$ cat config.mk
export PLATFORM = ihp-sg13g2
export DESIGN_NAME = drag_reaction_timer_flat
export DESIGN_NICKNAME = d
export VERILOG_FILES = /design/src/rtl/drag_reaction_timer_pkg.sv /design/src/rtl/drag_reaction_timer_if.sv /design/src/rtl/drag_reaction_timer_bcd_counter4.sv /design/src/rtl/drag_reaction_timer.sv /design/src/flat_wrapper.sv
export SDC_FILE = /design/constraint.sdc
export NUM_CORES = 1
export LEC_CHECK = 0
export BUFFER_PORTS_ARGS = -buffer_cell sg13g2_buf_1
export CORE_MARGIN = 25
export CORE_UTILIZATION = 50
export DETAILED_ROUTE_END_ITERATION = 8
export PLACE_DENSITY_LB_ADDON = 0.3
export SKIP_CTS_REPAIR_TIMING = 1
export SYNTH_ARGS = -nofsm -noshare
export SYNTH_HDL_FRONTEND = slang
export SYNTH_SLANG_ARGS = --single-unit
$ cat constraint.sdc
create_clock -name CLOCK_50 -period 1.7 [get_ports CLOCK_50]
set_input_delay 0.085 -clock CLOCK_50 [delete_from_list [all_inputs] [get_ports CLOCK_50]]
set_output_delay 0.085 -clock CLOCK_50 [all_outputs]
set_load 0.02 [all_outputs]
$ cat src/rtl/drag_reaction_timer_pkg.sv
// Shared types and constants for the drag-race reaction timer.
// Holds the FSM state encoding and the saturating 4-digit BCD increment.
package drag_reaction_timer_pkg;

  typedef enum logic [2:0] {
    ST_IDLE      = 3'd0,
    ST_ARMED     = 3'd1,
    ST_COUNTDOWN = 3'd2,
    ST_TIMING    = 3'd3,
    ST_DONE      = 3'd4,
    ST_FOUL      = 3'd5
  } state_t;

  localparam int          TICK_DIV_SIM = 10;
  localparam logic [15:0] BCD_MAX      = 16'h9999;

  // Ripple a +1 through four BCD digits; 9999 is a fixed point so the result never wraps.
  function automatic logic [15:0] bcd_inc(input logic [15:0] v);
    logic [15:0] r;
    logic        carry;
    r     = v;
    carry = 1'b1;
    if (v != BCD_MAX) begin
      for (int d = 0; d < 4; d++) begin
        if (carry) begin
          if (r[d*4 +: 4] == 4'd9) begin
            r[d*4 +: 4] = 4'd0;
          end else begin
            r[d*4 +: 4] = r[d*4 +: 4] + 4'd1;
            carry       = 1'b0;
          end
        end
      end
    end
    return r;
  endfunction

endpackage

$ cat src/rtl/drag_reaction_timer_if.sv
// Tree-light / stage-beam inputs and result outputs of the reaction timer.
// Every signal here is sampled or updated on the rising edge of the shared clock.
interface drag_reaction_timer_if;
  import drag_reaction_timer_pkg::*;

  logic        SL;
  logic        A1;
  logic        G;
  logic        R;
  logic        SB;
  logic [15:0] RT_BCD;
  logic        Valid;
  logic        Foul;
  logic        Busy;
  state_t      state;

  // Tree controller / board side drives the lights and beam and observes results.
  modport master (
    output SL, A1, G, R, SB,
    input  RT_BCD, Valid, Foul, Busy, state
  );

  modport slave (
    input  SL, A1, G, R, SB,
    output RT_BCD, Valid, Foul, Busy, state
  );

endinterface

$ cat src/rtl/drag_reaction_timer_bcd_counter4.sv
// Four-digit BCD millisecond counter with synchronous clear and saturating increment.
// Clear has priority over increment.
module drag_reaction_timer_bcd_counter4
  import drag_reaction_timer_pkg::*;
(
  input  logic        clk,
  input  logic        rst,
  input  logic        clr,
  input  logic        inc,
  output logic [15:0] value
);

  always_ff @(posedge clk) begin
    if (rst || clr) begin
      value <= 16'h0000;
    end else if (inc) begin
      value <= bcd_inc(value);
    end
  end

endmodule

$ cat src/rtl/drag_reaction_timer.sv
// Measures driver reaction time from green rising to the car leaving the stage beam,
// and flags fouls for an early leave or a red light.
module drag_reaction_timer
  import drag_reaction_timer_pkg::*;
#(
  parameter int TICK_DIV = 50000,
  parameter int TICK_W   = 16
) (
  input logic               CLOCK_50,
  input logic               Reset,
  drag_reaction_timer_if.slave tree
);

  state_t            state;
  logic              a1_q;
  logic              g_q;
  logic [TICK_W-1:0] presc;
  logic              valid_r;
  logic              foul_r;
  logic              busy_r;
  logic              cnt_clr;
  logic              cnt_inc;
  logic [15:0]       rt_bcd;
  logic              a1_rise;
  logic              g_rise;
  logic              tick;
  logic              arm_req;

  assign a1_rise = tree.A1 & ~a1_q;
  assign g_rise  = tree.G & ~g_q;
  assign tick    = (presc == TICK_W'(TICK_DIV - 1));
  assign arm_req = tree.SL & tree.SB;

  // Counter control mirrors the FSM branches: clear on entry to ARMED or TIMING,
  // increment only on a tick that is not pre-empted by SB dropping or red.
  always_comb begin
    cnt_clr = 1'b0;
    cnt_inc = 1'b0;
    case (state)
      ST_IDLE, ST_DONE, ST_FOUL: cnt_clr = arm_req;
      ST_COUNTDOWN:              cnt_clr = tree.SB & ~tree.R & g_rise;
      ST_TIMING:                 cnt_inc = tree.SB & ~tree.R & tick;
      default:                   cnt_clr = 1'b0;
    endcase
  end

  always_ff @(posedge CLOCK_50) begin
    if (Reset) begin
      state   <= ST_IDLE;
      a1_q    <= 1'b0;
      g_q     <= 1'b0;
      presc   <= '0;
      valid_r <= 1'b0;
      foul_r  <= 1'b0;
      busy_r  <= 1'b0;
    end else begin
      a1_q <= tree.A1;
      g_q  <= tree.G;
      case (state)
        ST_IDLE: begin
          if (arm_req) begin
            state   <= ST_ARMED;
            busy_r  <= 1'b1;
            valid_r <= 1'b0;
            foul_r  <= 1'b0;
          end
        end
        ST_ARMED: begin
          if (!tree.SB) begin
            state  <= ST_IDLE;
            busy_r <= 1'b0;
          end else if (a1_rise) begin
            state <= ST_COUNTDOWN;
          end
        end
        // A foul condition beats a green edge arriving in the same cycle.
        ST_COUNTDOWN: begin
          if (!tree.SB || tree.R) begin
            state  <= ST_FOUL;
            foul_r <= 1'b1;
            busy_r <= 1'b0;
          end else if (g_rise) begin
            state <= ST_TIMING;
            presc <= '0;
          end
        end
        ST_TIMING: begin
          if (!tree.SB) begin
            state   <= ST_DONE;
            valid_r <= 1'b1;
            busy_r  <= 1'b0;
          end else if (tree.R) begin
            state  <= ST_FOUL;
            foul_r <= 1'b1;
            busy_r <= 1'b0;
          end else if (tick) begin
            presc <= '0;
          end else begin
            presc <= presc + TICK_W'(1);
          end
        end
        ST_DONE, ST_FOUL: begin
          if (arm_req) begin
            state   <= ST_ARMED;
            busy_r  <= 1'b1;
            valid_r <= 1'b0;
            foul_r  <= 1'b0;
          end
        end
        default: begin
          state   <= ST_IDLE;
          valid_r <= 1'b0;
          foul_r  <= 1'b0;
          busy_r  <= 1'b0;
        end
      endcase
    end
  end

  drag_reaction_timer_bcd_counter4 u_bcd (
    .clk   (CLOCK_50),
    .rst   (Reset),
    .clr   (cnt_clr),
    .inc   (cnt_inc),
    .value (rt_bcd)
  );

  assign tree.RT_BCD = rt_bcd;
  assign tree.Valid  = valid_r;
  assign tree.Foul   = foul_r;
  assign tree.Busy   = busy_r;
  assign tree.state  = state;

endmodule

$ cat src/flat_wrapper.sv
// flat-port wrapper written by rule: the top's interface ports become plain ports
module drag_reaction_timer_flat import drag_reaction_timer_pkg::*;
#(
  parameter int TICK_DIV = 50000,
  parameter int TICK_W   = 16
)
  (CLOCK_50, Reset, tree_SL, tree_A1, tree_G, tree_R, tree_SB, tree_RT_BCD, tree_Valid, tree_Foul, tree_Busy, tree_state);
  drag_reaction_timer_if tree_i ();
  input logic CLOCK_50;
  input logic Reset;
  input wire logic [$bits(tree_i.SL)-1:0] tree_SL;
  input wire logic [$bits(tree_i.A1)-1:0] tree_A1;
  input wire logic [$bits(tree_i.G)-1:0] tree_G;
  input wire logic [$bits(tree_i.R)-1:0] tree_R;
  input wire logic [$bits(tree_i.SB)-1:0] tree_SB;
  output wire logic [$bits(tree_i.RT_BCD)-1:0] tree_RT_BCD;
  output wire logic [$bits(tree_i.Valid)-1:0] tree_Valid;
  output wire logic [$bits(tree_i.Foul)-1:0] tree_Foul;
  output wire logic [$bits(tree_i.Busy)-1:0] tree_Busy;
  output wire logic [$bits(tree_i.state)-1:0] tree_state;
  assign tree_i.SL = tree_SL;
  assign tree_i.A1 = tree_A1;
  assign tree_i.G = tree_G;
  assign tree_i.R = tree_R;
  assign tree_i.SB = tree_SB;
  assign tree_RT_BCD = tree_i.RT_BCD;
  assign tree_Valid = tree_i.Valid;
  assign tree_Foul = tree_i.Foul;
  assign tree_Busy = tree_i.Busy;
  assign tree_state = tree_i.state;
  drag_reaction_timer #(.TICK_DIV(TICK_DIV), .TICK_W(TICK_W)) u_core (.CLOCK_50(CLOCK_50), .Reset(Reset), .tree(tree_i));
endmodule
==> flow_summary.ini, run 1 <==
[sta]
slew_headroom = 0.805
post-route-period-util = 0.874
clock_skew_ns = 0.00452
drv_fanout = 0
finalHoldViolations = 0
whs_ns = 0.148
worst_slew_pin_slew_ns = 0.490
grt_setup_unrepaired = no
fmax_mhz = 673
drv_slew = 0
setup_viol = 0
setup-tns-final_ns = 0
fin_crit_ns = 1.49

[cells_and_area]
drive_gt1_frac = 0.0593
fin_cells = 388
area_growth_pct = 13.0
final_cell_mix = buf_1, dfrbpq_1, tiehi, nor2_1
final_common_cell = buf_1
num-fill-cells = 506
diodes = 0
final_nets = 397

[worst_setup_path]
required_ns = 1.81
arrival_ns = 1.59
cpMaxStageDelayCell = nor3_1
setup.worst_path.start_class = flop
path_cells = nor2b_1, nor3_1, nor3_1, buf_2, nand4_1, nand4_1
worst-setup-path-type = flop to flop
worstSetupEndpointType = flop
cpPeakStageDelay_ns = 0.41
cp_max_fo = 8

[die]
initial_core_util = 0.514
row_count = 25
die-area_mm2 = 0.0214
die_x_um = 146
well_tap_count = 0
die_y_um = 146
ioPinCount = 29
core_area_mm2 = 0.00903

[logic_synthesis]
synth_seq_cells = 40
avgSynthCellArea_um2 = 15.1
synth_top_cell_by_area = dfrbpq_1
yosysSeqAreaShare = 0.423
synth.distinct_cells = 33
synth_xor_area_frac = 0.0188
syn_inst = 308
synthTopCellsByArea = dfrbpq_1, nor2_1, o21ai_1
netlist_area_mm2 = 0.00464
muxShareOfSynthArea = 0.0313
synth_top_cell_area_share = 0.423
yosys.area_share.simple = 0.357
synth_compound_area_frac = 0.107
synth_comb_area_leader = simple AND/OR/NAND/NOR gates
ys.warnings.count = 1

[place]
hpwl_um = 6500
place.gp.congestion = 0.472
dp_cells = 377
port_buffers = 28

[routing]
viasPerCell = 5.91
drc = 0
wire_per_inst_um = 21.6
dr.first_iter.drc_count = 134
ant_nets = 0
dr.pass1.iters = 4
vias = 2293
routed_wl_um = 8360

[power_and_ir_drop]
ir_drop_mv = 4.55
p_seq_frac = 0.677
internal-power_mw = 1.59
powerDensity_mw_per_mm2 = 378
p_sw_frac = 0.195
p_leak_nw = 253
switchingPower_mw = 0.385
pwr-share-clk = 0.200
total_power_mw = 1.98
power_frac_comb = 0.123

[global_routing]
track_usage = 0.0567
grt_pass1_wl_um = 14100
grt_start_max_net_pins = 9
antenna_found_initial = 0
first_global_vias = 2370
overflow = 0

[cts]
clock_latency_ns = 0.23
numClockSinks = 40
clock_path_buffers = 2
cts_buffers = 9
htreeDepth = 3
path_clk_slew_ns = 0.04
root_buffer = buf_4
cts_tree = built

[run]
cap_violations = 0

[run_status]
status = finished, final reports clean

[worst_hold_path]
min_path_type = input port to flop
==> layout make-up <==
type                    instances  area [um2]  area share
multi-input cells             232        2380       0.455
repair buffers                 45         354      0.0676
tie cells                      40         290      0.0554
clock buffers                   9         131      0.0249
flip-flops and latches         40        1960       0.374
inverters                      22         120      0.0229
==> layer usage <==
layer	wire length, um	track usage
Metal4	113	0
Metal2	4810	0.152
Metal5	0	0
Metal3	3440	0.0827
==> cell usage after synthesis <==
master,count
a21o_1,2
a21oi_1,17
a221oi_1,5
a22oi_1,4
and2_1,13
and3_1,4
buf_1,7
buf_16,1
buf_2,2
buf_4,2
buf_8,1
dfrbpq_1,40
inv_1,22
mux2_1,8
nand2_1,19
nand2b_1,11
nand3_1,14
nand3b_1,2
nand4_1,15
nor2_1,28
nor2_2,1
nor2b_1,8
nor2b_2,4
nor3_1,14
nor3_2,3
nor4_1,10
nor4_2,4
o21ai_1,22
or2_1,5
or3_1,6
or4_1,7
tiehi,1
xnor2_1,6
==> worst max-delay path, delay by kind of cell (launching register included) <==
| family | cells | cell delay [ns] |
|---|---|---|
| buffers and inverters | 1 | 0.22 |
| and+or+nand+nor | 5 | 0.90 |
| DFF | 1 | 0.25 |
==> metrics by stage <==
step,area [um2],worst slack [ns],util
3_3_place_gp,5070,0.218,0.562
4_1_cts,5200,0.195,0.576
6_report,5240,0.215,0.580
5_1_grt,5240,0.0497,0.580
2_1_floorplan,4920,0.412,-
3_5_place_dp,5070,0.222,0.562
==> cell families (layout without fill, tap and decap cells) <==
group / Yosys count / in the layout
muxes: 8 / 8
buffers and inverters: 35 / 76
DFF: 40 / 40
and+or+nand+nor: 168 / 168
other: 1 / 40
AOI/OAI and AO/OA: 50 / 50
xor gates and xnor gates: 6 / 6
==> power by group through the flow <==
stage	Clock [mW]	Sequential (mW)	Combinational, mW
finish	0.396	1.34	0.243
global route	0.456	1.34	0.271
CTS	0.417	1.34	0.240
detailed placement	0	1.35	0.238
global placement	0	1.36	0.232
floorplan	0	1.37	0.161
==> worst paths after layout <==
check | start | end | slack [ns] | cells past startpoint
worst max register to register | u_core.tree.state[0] | u_core.u_bcd.value[11] | 0.21 | 6
worst max-delay path | u_core.tree.state[0] | u_core.u_bcd.value[11] | 0.21 | 6
worst min-delay path | tree_R | u_core.tree.Foul | 0.15 | 3
worst min register to register | u_core.tree.Foul | u_core.tree.Foul | 0.33 | 2
==> state kept, by name (all words and copies together) (netlist names) <==
name / count
u_core.presc: 16
u_core.u_bcd.value: 16
u_core.tree.state: 3
u_core.a1_q: 1
u_core.g_q: 1
u_core.tree.Busy: 1
u_core.tree.Foul: 1
u_core.tree.Valid: 1
(Power assumes the default switching activity.)
==> run 2, diff against run 1 <==
==> constraint.sdc (replaced) <==
create_clock -name CLOCK_50 -period 1.8 [get_ports CLOCK_50]
set_input_delay 0.09 -clock CLOCK_50 [delete_from_list [all_inputs] [get_ports CLOCK_50]]
set_output_delay 0.09 -clock CLOCK_50 [all_outputs]
set_load 0.02 [all_outputs]
==> run 2 against run 1 <==
Maximum frequency down 2.0%. Sequential cell count unchanged. Critical path depth up 1. Clock skew about the same. Largest cell class unchanged. Critical path type unchanged. Count of clock-buffer cells in the layout unchanged. Cell area down 1.0%. Largest power group unchanged. First-iteration DRC count up 29%. Clock power down 5.1%. Combinational power down 9.5%.
==> flow_summary.ini, run 2 (same netlist as run 1, synthesis figures left out) <==
[run_status]
status = finished, final reports clean

[die]
ioPinCount = 29
die_y_um = 146
initial_core_util = 0.514
well_tap_count = 0
core_area_mm2 = 0.00903
die-area_mm2 = 0.0214
die_x_um = 146
row_count = 25

[cells_and_area]
final_cell_mix = buf_1, dfrbpq_1, tiehi, nor2_1
drive_gt1_frac = 0.0573
final_nets = 393
area_growth_pct = 11.8
fin_area_mm2 = 0.00518
top_regs = u_core.presc: 16 flops, u_core.u_bcd.value: 16 flops, u_core.tree.state: 3 flops
diodes = 0

[routing]
wl_metal2_um = 4720
drc = 0
dr.pass1.iters = 4
dr.first_iter.drc_count = 173
ant_nets = 0
viasPerCell = 5.93
vias = 2279
routed_wl_um = 8270
wl_metal4_um = 116
wire_per_inst_um = 21.5
metal3_length_um = 3420

[sta]
fin_crit_ns = 1.52
setup_viol = 0
finalHoldViolations = 0
setup-tns-final_ns = 0
clock_skew_ns = 0.00501
slew_headroom = 0.839
whs_ns = 0.0248
grt_setup_unrepaired = no
fmax_mhz = 660
drv_fanout = 0
post-route-period-util = 0.842
worst_slew_pin_slew_ns = 0.404
fin_ws_ns = 0.285
drv_slew = 0

[global_routing]
first_global_vias = 2330
overflow = 0
antenna_found_initial = 0
track_usage = 0.0557
grt_start_max_net_pins = 9
grt_pass1_wl_um = 13800

[power_and_ir_drop]
p_leak_nw = 248
powerDensity_mw_per_mm2 = 360
ir_drop_mv = 5.37

[worst_setup_path]
crit_end = u_core.u_bcd.value[8]
setup.worst_path.start_class = flop
worst-setup-path-type = flop to flop
worstReg2RegStart = u_core.tree.state[2]
reg2reg_depth = 7
required_ns = 1.91
r2r_slack_ns = 0.28
cpMaxStageDelayCell = nor3_1
cp_max_fo = 7
path_cells = buf_1, nor2b_1, nor3_1, nor3_1, buf_1, and2_1, mux2_1
cpPeakStageDelay_ns = 0.35
arrival_ns = 1.62
worstReg2RegEnd = u_core.u_bcd.value[8]
worstSetupEndpointType = flop
critPathLaunch = u_core.tree.state[2]

[cts]
clock_path_buffers = 2
root_buffer = buf_4
cts_buffers = 9
clock_latency_ns = 0.23
path_clk_slew_ns = 0.04
cts_tree = built
htreeDepth = 3
numClockSinks = 40

[place]
hpwl_um = 6440
port_buffers = 28
place_area_mm2 = 0.00505
place.gp.congestion = 0.470
preCtsSetupSlack_ns = 0.310

[worst_hold_path]
min_path_type = input port to flop

[run]
cap_violations = 0
## run 2: changes by cell type in the layout (fill, tap and decap cells not counted)
cell / delta
dlygate4sd3_1: -2
buf_4: -1
buf_1: -1
## run 2: per-stage QoR
stage / util / instances / total power [mW]
6_report: 0.574 / 384 / 1.87
4_1_cts: 0.574 / 384 / 1.88
2_1_floorplan: - / 347 / 1.45
3_5_place_dp: 0.560 / 375 / 1.50
3_3_place_gp: 0.560 / 375 / 1.50
5_1_grt: 0.574 / 384 / 1.95
## run 2: critical path, delay by kind of cell (launching register included)
family | cells | cell delay [ns]
AND/OR/NAND/NOR | 4 | 0.72
multiplexers | 1 | 0.09
flip-flops | 1 | 0.23
buffers and inverters | 2 | 0.36
## run 2: power breakdown
part           internal (mW)  total (mW)  switching, mW
logic                 0.0738       0.220          0.147
registers               1.25        1.27         0.0236
clock network          0.183       0.376          0.193
total                   1.50        1.87          0.363
## run 2: metal layers
metal   track usage  share of wire
Metal2        0.152           0.57
Metal3       0.0795           0.41
Metal5            0        0.00085
Metal4            0          0.014
## run 2: final cells by class
type,count,area [um2]
Clock buffer,9,131
Fill cell,544,3840
Inverter,22,120
Timing Repair Buffer,41,299
Tie cell,40,290
Multi-Input combinational cell,232,2380
Sequential cell,40,1960
## run 2: worst min path at each step
| stage | start | end | depth (start not counted) |
|---|---|---|---|
| 2_1_floorplan | tree_A1 | u_core.a1_q | 1 |
| 3_3_place_gp | tree_A1 | u_core.a1_q | 2 |
| 3_5_place_dp | tree_G | u_core.g_q | 2 |
| 4_1_cts | tree_G | u_core.g_q | 2 |
| 5_1_grt | tree_G | u_core.g_q | 2 |
| 6_report | tree_G | u_core.g_q | 2 |
